<file path="src/rtl/keypad_scanner.sv">
// keypad_scanner
//   Scans a 4x4 active-low matrix keypad with a walking-zero column strobe,
//   debounces whole-keypad frames and delivers hex key codes. Accepted nibbles
//   shift into a 16-bit word (newest in [3:0]) that can feed a four-digit
//   seven-segment display directly.
//
// Parameters
//   SCAN_DIV_BITS   prescaler width; one column step per 2**SCAN_DIV_BITS clks
//   DEBOUNCE_SCANS  identical consecutive frames needed for press/release (>=2)
//
// Ports
//   clk        in   system clock, all logic on posedge
//   rst        in   synchronous active-high reset
//   rows [3:0] in   keypad rows, active-low, asynchronous
//   clr        in   one-cycle strobe clearing data
//   cols [3:0] out  column drive, active-low, exactly one zero
//   key_code   out  last accepted key, code = row*4 + col
//   key_valid  out  one-cycle pulse on a new accepted key
//   key_held   out  high while the accepted key has not been released
//   data       out  entered digits, newest nibble in [3:0]
module keypad_scanner #(
  parameter int SCAN_DIV_BITS  = 16,
  parameter int DEBOUNCE_SCANS = 4
) (
  input  logic        clk,
  input  logic        rst,
  input  logic [3:0]  rows,
  input  logic        clr,
  output logic [3:0]  cols,
  output logic [3:0]  key_code,
  output logic        key_valid,
  output logic        key_held,
  output logic [15:0] data
);

  localparam int CW = $clog2(DEBOUNCE_SCANS + 1);

  typedef enum logic [1:0] {
    IDLE     = 2'd0,
    DEBOUNCE = 2'd1,
    HELD     = 2'd2
  } state_t;

  logic [3:0]               rows_meta;
  logic [3:0]               rows_sync;
  logic [SCAN_DIV_BITS-1:0] cnt;
  logic [1:0]               col_idx;
  logic                     tick;
  logic                     frame_end;

  // Per-frame accumulation: hit count saturates at 2 (0 = none, 1 = single, 2 = multi)
  logic [1:0]               hit_acc;
  logic [3:0]               code_acc;
  logic [2:0]               col_hits;
  logic [1:0]               col_row;
  logic [1:0]               hit_sum;
  logic [3:0]               code_sum;

  state_t                   state, state_next;
  logic [3:0]               cand, cand_next;
  logic [CW-1:0]            n_cnt, n_next;
  logic [CW-1:0]            rel_cnt, rel_next;
  logic                     accept;

  assign tick      = &cnt;
  assign frame_end = tick && (col_idx == 2'd3);
  assign cols      = ~(4'b0001 << col_idx);
  assign key_held  = (state == HELD);

  // Two-flop synchronizer, prescaler and column rotation
  always_ff @(posedge clk) begin
    if (rst) begin
      rows_meta <= 4'b1111;
      rows_sync <= 4'b1111;
      cnt       <= '0;
      col_idx   <= 2'd0;
    end else begin
      rows_meta <= rows;
      rows_sync <= rows_meta;
      cnt       <= cnt + 1'b1;
      if (tick) begin
        col_idx <= col_idx + 2'd1;
      end
    end
  end

  // Pressed rows in the currently driven column; scanning downwards leaves the lowest row
  always_comb begin
    col_hits = 3'd0;
    col_row  = 2'd0;
    for (int r = 3; r >= 0; r--) begin
      if (!rows_sync[r]) begin
        col_hits = col_hits + 3'd1;
        col_row  = 2'(r);
      end
    end
  end

  // Merge this column into the frame; the first hit found (lowest column) keeps its code
  always_comb begin
    hit_sum  = hit_acc;
    code_sum = code_acc;
    if (col_hits != 3'd0) begin
      if (hit_acc == 2'd0) begin
        code_sum = {col_row, col_idx};
        hit_sum  = (col_hits == 3'd1) ? 2'd1 : 2'd2;
      end else begin
        hit_sum  = 2'd2;
      end
    end
  end

  // Frame accumulator, cleared after the column-3 sample closes the frame
  always_ff @(posedge clk) begin
    if (rst) begin
      hit_acc  <= 2'd0;
      code_acc <= 4'd0;
    end else if (tick) begin
      if (frame_end) begin
        hit_acc  <= 2'd0;
        code_acc <= 4'd0;
      end else begin
        hit_acc  <= hit_sum;
        code_acc <= code_sum;
      end
    end
  end

  // FSM state register
  always_ff @(posedge clk) begin
    if (rst) begin
      state   <= IDLE;
      cand    <= 4'd0;
      n_cnt   <= '0;
      rel_cnt <= '0;
    end else begin
      state   <= state_next;
      cand    <= cand_next;
      n_cnt   <= n_next;
      rel_cnt <= rel_next;
    end
  end

  // FSM next state; decisions are made only on the frame-closing tick
  always_comb begin
    state_next = state;
    cand_next  = cand;
    n_next     = n_cnt;
    rel_next   = rel_cnt;
    accept     = 1'b0;
    if (frame_end) begin
      unique case (state)
        IDLE: begin
          if (hit_sum == 2'd1) begin
            state_next = DEBOUNCE;
            cand_next  = code_sum;
            n_next     = CW'(1);
          end
        end
        DEBOUNCE: begin
          if (hit_sum == 2'd1 && code_sum == cand) begin
            if (n_cnt + CW'(1) == CW'(DEBOUNCE_SCANS)) begin
              state_next = HELD;
              n_next     = '0;
              rel_next   = '0;
              accept     = 1'b1;
            end else begin
              n_next = n_cnt + CW'(1);
            end
          end else begin
            // A changed, missing or ambiguous frame abandons the candidate outright
            state_next = IDLE;
            n_next     = '0;
          end
        end
        HELD: begin
          if (hit_sum == 2'd0) begin
            if (rel_cnt + CW'(1) == CW'(DEBOUNCE_SCANS)) begin
              state_next = IDLE;
              rel_next   = '0;
            end else begin
              rel_next = rel_cnt + CW'(1);
            end
          end else begin
            // Any key activity while held restarts the release count
            rel_next = '0;
          end
        end
        default: begin
          state_next = IDLE;
        end
      endcase
    end
  end

  // Output registers; a clear coinciding with an acceptance keeps only the new digit
  always_ff @(posedge clk) begin
    if (rst) begin
      key_valid <= 1'b0;
      key_code  <= 4'd0;
      data      <= 16'h0000;
    end else begin
      key_valid <= accept;
      if (accept) begin
        key_code <= cand;
      end
      if (clr) begin
        data <= accept ? {12'h000, cand} : 16'h0000;
      end else if (accept) begin
        data <= {data[11:0], cand};
      end
    end
  end

endmodule

</file>
<file path="config.mk">
export PLATFORM = asap7
export DESIGN_NAME = keypad_scanner
export DESIGN_NICKNAME = d
export VERILOG_FILES = /design/src/rtl/keypad_scanner.sv
export SDC_FILE = /design/constraint.sdc
export NUM_CORES = 1
export LEC_CHECK = 0
export ABC_AREA = 1
export ABC_CLOCK_PERIOD_IN_PS = 750
export BUFFER_PORTS_ARGS = -buffer_cell BUFx2_ASAP7_75t_R
export CORE_MARGIN = 1.5
export CORE_UTILIZATION = 64
export CORNER = TC
export CTS_BUF_LIST = BUFx8_ASAP7_75t_R BUFx16f_ASAP7_75t_R
export DETAILED_ROUTE_END_ITERATION = 16
export PLACE_DENSITY = 0.94
export REMOVE_ABC_BUFFERS = 1
export SYNTH_ARGS = -nofsm -noshare
export SYNTH_HDL_FRONTEND = slang
export SYNTH_SLANG_ARGS = --single-unit
</file>
<file path="constraint.sdc">
# times in ps, capacitances in fF
create_clock -name clk -period 750 [get_ports clk]
set_clock_uncertainty 20 [all_clocks]
set_input_delay 150 -clock clk [delete_from_list [all_inputs] [get_ports clk]]
set_output_delay 150 -clock clk [all_outputs]
set_load 2 [all_outputs]
</file>
==> flow_summary.ini, run 1 <==
[critical_path]
reg2reg_depth = 11
end_kind = register
crit_buf_inv = 1
startpoint = cnt[0]
worstPathRequired_ps = 765
critPathTopFamily = simple AND/OR/NAND/NOR gates
cp-endpoint = data[4]
r2r_end = data[4]
critPathKind = reg -> reg
crit_chain = OR2x2 > NOR2x1 > NAND2x1 > NOR2x1 > NAND3x1 > INVx1 > NAND2x1 > NOR2x1 > AOI21x1 > NAND2x1 > AOI21x1
regToRegSetupSlack_ps = 247
cpPeakStageDelay_ps = 82
r2r-start = cnt[0]
worstSetupStartpointType = register
crit_fanout = 14
arrival_ps = 518
cp.depth = 11
slowest_stage = AOI21x1

[clock_tree]
cts.sinks = 65
cts_resized = 0
clkTransAtPathRegs_ps = 15
htree_levels = 3
post-cts-setup-buffers = 0
cts_buffer_depth = 2
numCtsBuffers = 9
clock_latency_ps = 52
cts_root_buf = BUFx8
holdBufCountCts = 0
cts_tree = done

[sta]
hold_viol = 0
fin_tns_setup_ps = 0
setup_viol = 0
hold_slack_ps = 24.87
relSlewSlack_pct = 31.96
worst_pin_slew_ps = 217.7
min_period_ps = 502.9
fmax_mhz = 1988
drv_slew = 0
period_share_pct = 67.05
rsz0062_at_grt = false

[grt]
grt_pass1_wl_um = 1337
track_usage_pct = 7.356
first_global_vias = 3186
overflow = 0
grt_max_degree = 31

[power]
total_switching_power_uw = 48.72
power.internal_uw = 159.7
swShare_pct = 23.37
leakagePower_uw = 0.04850
clockPowerShare_pct = 42.2
ir_drop_uv = 1328
power.share.combinational_pct = 7.5
power_density_mw_per_mm2 = 3818
power_frac_seq_pct = 50.3

[floorplanning]
die_y_um = 11.76
ios = 33
rows = 32
die_w_um = 11.76
core_um2 = 75.58
start_util_pct = 65.03
dieArea_um2 = 138.4

[drt]
routed_wirelength_um = 784
drt-pass1-iter-count = 3
post-route-drc-count = 0
antenna_left = 0
via_per_inst = 6.490
drt_iter0_markers = 94
post_drt_wl_per_cell_um = 1.562
via_count = 3258

[synthesis]
ys_seq_elements = 65
yosys_warnings = 1
syn_avg_cell_area_um2 = 0.1220
ys_seq_area_share_pct = 38.56
netlist_area_um2 = 49.15
synthCells = 403
synth_cell_types = 27

[worst_hold_path]
hold_class = reg -> reg

[placed_design]
port_buffers = 32
hpwl_um = 595.2
place.gp.congestion = 0.5099

[finish]
n_fill_cell = 366
antenna_cells = 0
fin_nets = 441
drive_gt1_share_pct = 21.69
syn_to_final_growth_pct = 11.10

[run]
maxCapViolations = 0

[outcome]
status = finished clean
[state kept, by name, summed over array words and instances, names as in the netlist]
signal	flops
code_acc	4
key_valid	1
col_idx	2
cand	4
rel_cnt	3
rows_sync	4
rows_meta	4
state	2
data	16
key_code	4
cnt	16
n_cnt	3
hit_acc	2
[cell type report]
class                   instances  area (um2)  area share [%]
clock inverters                 4      0.2333          0.4272
inverters                      72       3.164           5.794
clock buffers                  11       1.925           3.525
multi-input cells             254       26.13           47.85
repair buffers                 32       2.333           4.272
well taps                      64       1.866           3.418
flip-flops and latches         65       18.95           34.71
[cells by family after synthesis]
| family | after synthesis | share of synthesized area, % |
|---|---|---|
| flip-flops | 65 | 38.56 |
| XOR/XNOR | 2 | 0.6526 |
| buffers and inverters | 84 | 8.276 |
| AND/OR/NAND/NOR | 151 | 29.78 |
| AO/OA/AOI/OAI | 101 | 22.72 |
[power groups by stage]
stage	clock (uW)	sequential, uW	combinational (uW)
floorplan	0	108	12.2
global placement	0	108	15.4
detailed placement	0	108	15.7
CTS	88.1	105	15.7
global route	91.8	105	16.4
finish	88.0	105	15.7
[worst min path at each step]
stage                 startpoint      endpoint  cells past startpoint
floorplan           rows_meta[0]  rows_sync[0]                      1
detailed placement  rows_meta[1]  rows_sync[1]                      1
finish              rows_meta[0]  rows_sync[0]                      1
global route        rows_meta[0]  rows_sync[0]                      1
global placement    rows_meta[1]  rows_sync[1]                      1
CTS                 rows_meta[0]  rows_sync[0]                      1
[synth_stat cells]
| master | number | area (um2) |
|---|---|---|
| AND2x2 | 10 | 0.8748 |
| AND3x1 | 14 | 1.225 |
| AND4x1 | 2 | 0.2041 |
| AO21x1 | 21 | 1.837 |
| AOI211x1 | 4 | 0.6998 |
| AOI21x1 | 30 | 3.499 |
| AOI22x1 | 1 | 0.1458 |
| BUFx2 | 10 | 0.7290 |
| BUFx3 | 2 | 0.1750 |
| DFFHQNx1 | 65 | 18.95 |
| INVx1 | 71 | 3.106 |
| INVx2 | 1 | 0.05832 |
| NAND2x1 | 67 | 5.861 |
| NAND3x1 | 4 | 0.6415 |
| NAND3x2 | 2 | 0.5832 |
| NOR2x1 | 37 | 3.237 |
| NOR2x2 | 1 | 0.1458 |
| NOR3x1 | 3 | 0.4811 |
| NOR3x2 | 2 | 0.5832 |
| OA211x2 | 6 | 0.6998 |
| OA21x2 | 18 | 1.837 |
| OAI21x1 | 21 | 2.449 |
| OR2x2 | 7 | 0.6124 |
| OR3x1 | 1 | 0.08748 |
| OR4x1 | 1 | 0.1021 |
| XNOR2x2 | 1 | 0.1604 |
| XOR2x2 | 1 | 0.1604 |
[placed cells by master (no fill, tap or decap)]
cell type	netlist	layout
BUFx2	10	32
AOI22x1	1	1
XNOR2x2	1	1
INVx1	71	72
OR4x1	1	1
AND4x1	2	2
BUFx8	0	11
OA21x2	18	18
NAND3x2	2	2
OA211x2	6	6
OR2x2	7	7
INVx3	0	1
NOR2x1	37	37
OAI21x1	21	21
AND2x2	10	10
NOR3x2	2	2
XOR2x2	1	1
AOI21x1	30	30
AOI211x1	4	4
NAND2x1	67	67
NAND3x1	4	4
INVx2	1	3
NOR2x2	1	1
AND3x1	14	14
OR3x1	1	1
AO21x1	21	21
NOR3x1	3	3
DFFHQNx1	65	65
[metrics by stage]
| stage | util (%) | instance area [um2] | worst slack (ps) | instances | power (uW) |
|---|---|---|---|---|---|
| after floorplan | - | 48.25 | 305.4 | 391 | 120.1 |
| after global placement | 69.39 | 52.44 | 264.8 | 487 | 123.3 |
| after detailed placement | 69.39 | 52.44 | 257.4 | 487 | 123.6 |
| after CTS | 72.24 | 54.60 | 249.4 | 502 | 208.7 |
| after global routing | 72.24 | 54.60 | 222.3 | 502 | 213.0 |
| final | 72.24 | 54.60 | 247.1 | 502 | 208.5 |
[per-layer routing]
| metal | up-vias | share of wire (%) | wire length [um] | global-route usage (%) |
|---|---|---|---|---|
| M1 | 1329 | - | - | - |
| M2 | 1779 | 36 | 286 | 14.96 |
| M3 | 114 | 54 | 426 | 16.26 |
| M4 | 36 | 5.7 | 45 | 1.775 |
| M5 | 0 | 3.3 | 26 | 2.518 |
| M6 | 0 | 0 | 0 | 0 |
| M7 | - | 0 | 0 | 0 |
(Power assumes the default switching activity.)
==> run 2: changes to the inputs <==
--- a/config.mk
+++ b/config.mk
@@ -6,14 +6,14 @@
 export NUM_CORES = 1
 export LEC_CHECK = 0
 export ABC_AREA = 1
-export ABC_CLOCK_PERIOD_IN_PS = 750
+export ABC_CLOCK_PERIOD_IN_PS = 440
 export BUFFER_PORTS_ARGS = -buffer_cell BUFx2_ASAP7_75t_R
 export CORE_MARGIN = 1.5
-export CORE_UTILIZATION = 64
+export CORE_UTILIZATION = 54
 export CORNER = TC
 export CTS_BUF_LIST = BUFx8_ASAP7_75t_R BUFx16f_ASAP7_75t_R
 export DETAILED_ROUTE_END_ITERATION = 16
-export PLACE_DENSITY = 0.94
+export PLACE_DENSITY = 0.86
 export REMOVE_ABC_BUFFERS = 1
 export SYNTH_ARGS = -nofsm -noshare
 export SYNTH_HDL_FRONTEND = slang
==> constraint.sdc (replaced) <==
# times in ps, capacitances in fF
create_clock -name clk -period 440 [get_ports clk]
set_clock_uncertainty 20 [all_clocks]
set_input_delay 88 -clock clk [delete_from_list [all_inputs] [get_ports clk]]
set_output_delay 88 -clock clk [all_outputs]
set_load 2 [all_outputs]
==> run 2 against run 1 <==
  * Global-route usage decreased by 1.2 points
  * Highest routed layer unchanged
  * Setup slack got worse by 220 ps
  * Largest cell class unchanged
  * Hold slack better by 1.2 ps
  * Register-to-register slack lost 220 ps
  * Sequential power rose by 70%
  * Die area rose by 14%
==> flow_summary.ini, run 2 (synthesis gave the netlist of run 1 again) <==
[clock_tree]
cts_root_buf = BUFx8
numCtsBuffers = 9
clkTransAtPathRegs_ps = 15
holdBufCountCts = 0
clock_latency_ps = 52
htree_levels = 3
cts_tree = done
post-cts-setup-buffers = 0
cts_resized = 0
cts.sinks = 65
cts_buffer_depth = 2

[sta]
rsz0062_at_grt = false
period_share_pct = 94.15
worst_pin_slew_ps = 187.0
fmax_mhz = 2414
hold_viol = 0
setup_ws_ps = 25.75
min_period_ps = 414.3
relSlewSlack_pct = 41.57
setup_viol = 0
drv_slew = 0

[grt]
m2_usage_pct = 13.47
track_usage_pct = 6.167
grt_busiest_layer = M2
use_m3_pct = 12.69
grt_pass1_wl_um = 1317
overflow = 0
grtUsagem4_pct = 2.393
grt_max_degree = 30
first_global_vias = 3037

[critical_path]
worstSetupStartpointType = register
arrival_ps = 430
worstPathRequired_ps = 456
r2r-start = rows_sync[3]
critPathKind = reg -> reg
reg2reg_depth = 12
r2r_end = data[0]
regToRegSetupSlack_ps = 26
end_kind = register
startpoint = rows_sync[3]
crit_fanout = 11

[worst_hold_path]
min_path_cells = 1
hold_class = reg -> reg
worstHoldStart = rows_meta[1]
min_to = rows_sync[1]

[drt]
drt_iter0_markers = 71
via_count = 3208
drt-pass1-iter-count = 3
routed_wirelength_um = 783
post_drt_wl_per_cell_um = 1.515
post-route-drc-count = 0
antenna_left = 0
via_per_inst = 6.205

[floorplanning]
start_util_pct = 56.33
core_um2 = 87.25
ios = 33
rows = 34
die_y_um = 12.54
dieArea_um2 = 157.3
die_w_um = 12.54

[finish]
fin_nets = 451
drive_gt1_share_pct = 23.61
antenna_cells = 0
n_fill_cell = 448
design_area_um2 = 55.65
reg_top3 = cnt x16, data x16
syn_to_final_growth_pct = 13.23
final_common_cell = INVx1
mostFrequentLayoutCells = 72 x INVx1, 67 x NAND2x1, 65 x DFFHQNx1, 37 x NOR2x1, 32 x BUFx2

[power]
power_uw = 353.9
leakagePower_uw = 0.05039
ir_drop_uv = 2650
power_density_mw_per_mm2 = 6360

[placed_design]
hpwl_um = 593.7
placed_area_um2 = 53.09
place_ws_ps = 25.65
place.gp.congestion = 0.5233
port_buffers = 32

[run]
maxCapViolations = 0

[outcome]
status = finished clean
==> run 2: critical path: stages, from the launching register on <==
cell,delay (ps)
DFFHQNx1,73
NOR2x2,31
AOI21x1,46
NAND2x1,44
INVx1,16
OAI21x1,15
AOI21x1,23
INVx2,23
NOR3x2,19
AOI21x1,15
BUFx3,37
NAND2x1,15
AOI21x1,13
==> run 2: through the flow <==
| stage | cells | hold slack, ps | util (%) | TNS [ps] |
|---|---|---|---|---|
| floorplan | 391 | 25.68 | - | -50.17 |
| global placement | 497 | 25.85 | 60.85 | 0 |
| detailed placement | 497 | 26.40 | 60.85 | 0 |
| CTS | 513 | 26.23 | 63.32 | 0 |
| global route | 517 | 27.11 | 63.79 | 0 |
| finish | 517 | 26.02 | 63.79 | 0 |
==> run 2: worst max path at each step <==
stage                             end  slack (ps)
after floorplan               data[0]          -5
after global placement        data[2]          32
after detailed placement  key_code[0]          26
after CTS                 key_code[0]          20
after global routing          data[8]          10
final                         data[0]          26
==> run 2: power breakdown <==
| group | switching [uW] | internal [uW] | leakage, uW | total (uW) |
|---|---|---|---|---|
| Sequential | 1.47 | 177 | 0.0143 | 178 |
| Combinational | 18.4 | 8.81 | 0.0333 | 27.3 |
| Clock | 66.7 | 81.5 | 0.00280 | 148 |
==> run 2: area by class of cell <==
cell class | count | area [um2] | area share (%)
Multi-Input combinational cell | 254 | 26.13 | 46.95
Clock buffer | 10 | 1.750 | 3.144
Timing Repair Buffer | 42 | 3.266 | 5.868
Inverter | 72 | 3.164 | 5.685
Sequential cell | 65 | 18.95 | 34.06
Tap cell | 68 | 1.983 | 3.563
Clock inverter | 6 | 0.4082 | 0.7336
==> run 2: routing by layer <==
metal / up-vias / wire [um]
M1: 1350 / -
M2: 1713 / 310
M3: 117 / 401
M4: 28 / 50
M5: 0 / 20
M6: 0 / 0
M7: - / 0
==> run 3: changes to the inputs <==
--- a/config.mk
+++ b/config.mk
@@ -6,14 +6,14 @@
 export NUM_CORES = 1
 export LEC_CHECK = 0
 export ABC_AREA = 1
-export ABC_CLOCK_PERIOD_IN_PS = 440
+export ABC_CLOCK_PERIOD_IN_PS = 428
 export BUFFER_PORTS_ARGS = -buffer_cell BUFx2_ASAP7_75t_R
 export CORE_MARGIN = 1.5
-export CORE_UTILIZATION = 54
+export CORE_UTILIZATION = 60
 export CORNER = TC
 export CTS_BUF_LIST = BUFx8_ASAP7_75t_R BUFx16f_ASAP7_75t_R
 export DETAILED_ROUTE_END_ITERATION = 16
-export PLACE_DENSITY = 0.86
+export PLACE_DENSITY = 0.9
 export REMOVE_ABC_BUFFERS = 1
 export SYNTH_ARGS = -nofsm -noshare
 export SYNTH_HDL_FRONTEND = slang
==> constraint.sdc (replaced) <==
# times in ps, capacitances in fF
create_clock -name clk -period 428 [get_ports clk]
set_clock_uncertainty 20 [all_clocks]
set_input_delay 85.6 -clock clk [delete_from_list [all_inputs] [get_ports clk]]
set_output_delay 85.6 -clock clk [all_outputs]
set_load 2 [all_outputs]
==> run 3 against run 2 <==
  * Sequential power is 3% higher
  * Die area fell by 7.7%
  * Final cell count decreased by 0.58%
  * Maximum frequency is 2.2% higher
  * Combinational power rose by 5%
  * Largest cell class unchanged
  * Largest power group unchanged
==> flow_summary.ini, run 3 (synthesis gave the netlist of run 1 again) <==
[drt]
drt-pass1-iter-count = 4
post-route-drc-count = 0
via_per_inst = 6.309
wl_m3_um = 420
antenna_left = 0
post_drt_wl_per_cell_um = 1.531
wl_m2_um = 286
wl_m4_um = 55
drt_iter0_markers = 67
via_count = 3243
routed_wirelength_um = 787

[sta]
fmax_mhz = 2466
setup_viol = 0
drv_slew = 0
rsz0062_at_grt = false
worst_pin_slew_ps = 192.6
hold_viol = 0
period_share_pct = 94.73
relSlewSlack_pct = 39.80
min_period_ps = 405.4
hold_slack_ps = 24.30

[finish]
reg_top3 = cnt x16, data x16
n_fill_cell = 413
drive_gt1_share_pct = 23.21
final_util_pct = 69.24
design_area_um2 = 55.64
antenna_cells = 0
mostFrequentLayoutCells = 73 x INVx1, 67 x NAND2x1, 65 x DFFHQNx1, 37 x NOR2x1, 32 x BUFx2
final_common_cell = INVx1
stdcell_count = 514
fin_nets = 450
syn_to_final_growth_pct = 13.20

[clock_tree]
cts_tree = done
numCtsBuffers = 9
holdBufCountCts = 0
clkTransAtPathRegs_ps = 16
post-cts-setup-buffers = 0
cts_root_buf = BUFx8
cts_buffer_depth = 2
clock_latency_ps = 54
cts_resized = 0
cts.sinks = 65
htree_levels = 3

[power]
ir_drop_uv = 2359
total_switching_power_uw = 94.27
leakagePower_uw = 0.04983
swShare_pct = 25.88
power_density_mw_per_mm2 = 6547
power_uw = 364.3
power.internal_uw = 270.0
power_frac_seq_pct = 50.3
clockPowerShare_pct = 41.8
power.share.combinational_pct = 7.8

[floorplanning]
ios = 33
dieArea_um2 = 145.2
start_util_pct = 61.17
die_y_um = 12.05
core_um2 = 80.35
rows = 33
die_w_um = 12.05

[placed_design]
placed_area_um2 = 53.29
port_buffers = 32
dp_cells = 498
hpwl_um = 591.2
place.gp.congestion = 0.5258

[critical_path]
worstSetupStartpointType = register
slowest_stage = DFFHQNx1
r2r-start = rows_sync[0]
crit_chain = NOR2x2 > AOI21x1 > NOR2x1 > OAI21x1 > NAND2x1 > NAND3x2 > NOR3x2 > NAND2x1 > AOI21x1
startpoint = rows_sync[0]
crit_fanout = 17
critPathKind = reg -> reg
end_kind = register
cpPeakStageDelay_ps = 76
worstPathRequired_ps = 452
arrival_ps = 430

[grt]
first_global_vias = 3179
grt_pass1_wl_um = 1392
grt_max_degree = 30
overflow = 0
track_usage_pct = 7.111

[outcome]
status = finished clean

[run]
maxCapViolations = 0

[worst_hold_path]
worstHoldStart = rows_meta[3]
hold_class = reg -> reg
run 3: stage by stage:
step                      setup TNS [ps]  setup WS, ps
final                                  0         22.56
after global routing                   0         9.434
after CTS                              0         27.10
after detailed placement               0         31.78
after global placement                 0         41.17
after floorplan                   -194.2        -16.56
run 3: metal layers:
layer / global-route usage (%) / share of wire (%)
M5: 2.227 / 2.9
M7: 0 / 0
M4: 2.541 / 7.0
M2: 14.04 / 36
M3: 15.52 / 53
M6: 0 / 0
run 3: final cells by class:
type                    instances  area [um2]  share of cell area (%)
clock inverters                 7      0.7727                   1.389
inverters                      72       3.164                   5.687
repair buffers                 41       3.120                   5.608
flip-flops and latches         65       18.95                   34.07
clock buffers                   9       1.575                   2.830
multi-input cells             254       26.13                   46.96
well taps                      66       1.925                   3.459
run 3: path summary, 6_finish.rpt:
path                  end  slack [ps]  cells after the start
max           key_code[2]          23                      9
min          rows_sync[3]          24                      1
max reg2reg   key_code[2]          23                      9
min reg2reg  rows_sync[3]          24                      1
run 3: worst max-delay path, delay by kind of cell (launching register included):
kind	cells	cell delay, ps
AND/OR/NAND/NOR	6	205
AO/OA/AOI/OAI	3	88
flip-flops	1	76
run 3: power by group through the flow:
stage	sequential, uW	clock, uW	combinational [uW]
finish	183	152	28.6
global route	183	160	29.9
CTS	183	154	28.6
detailed placement	189	0	28.5
global placement	189	0	28.1
floorplan	189	0	21.4
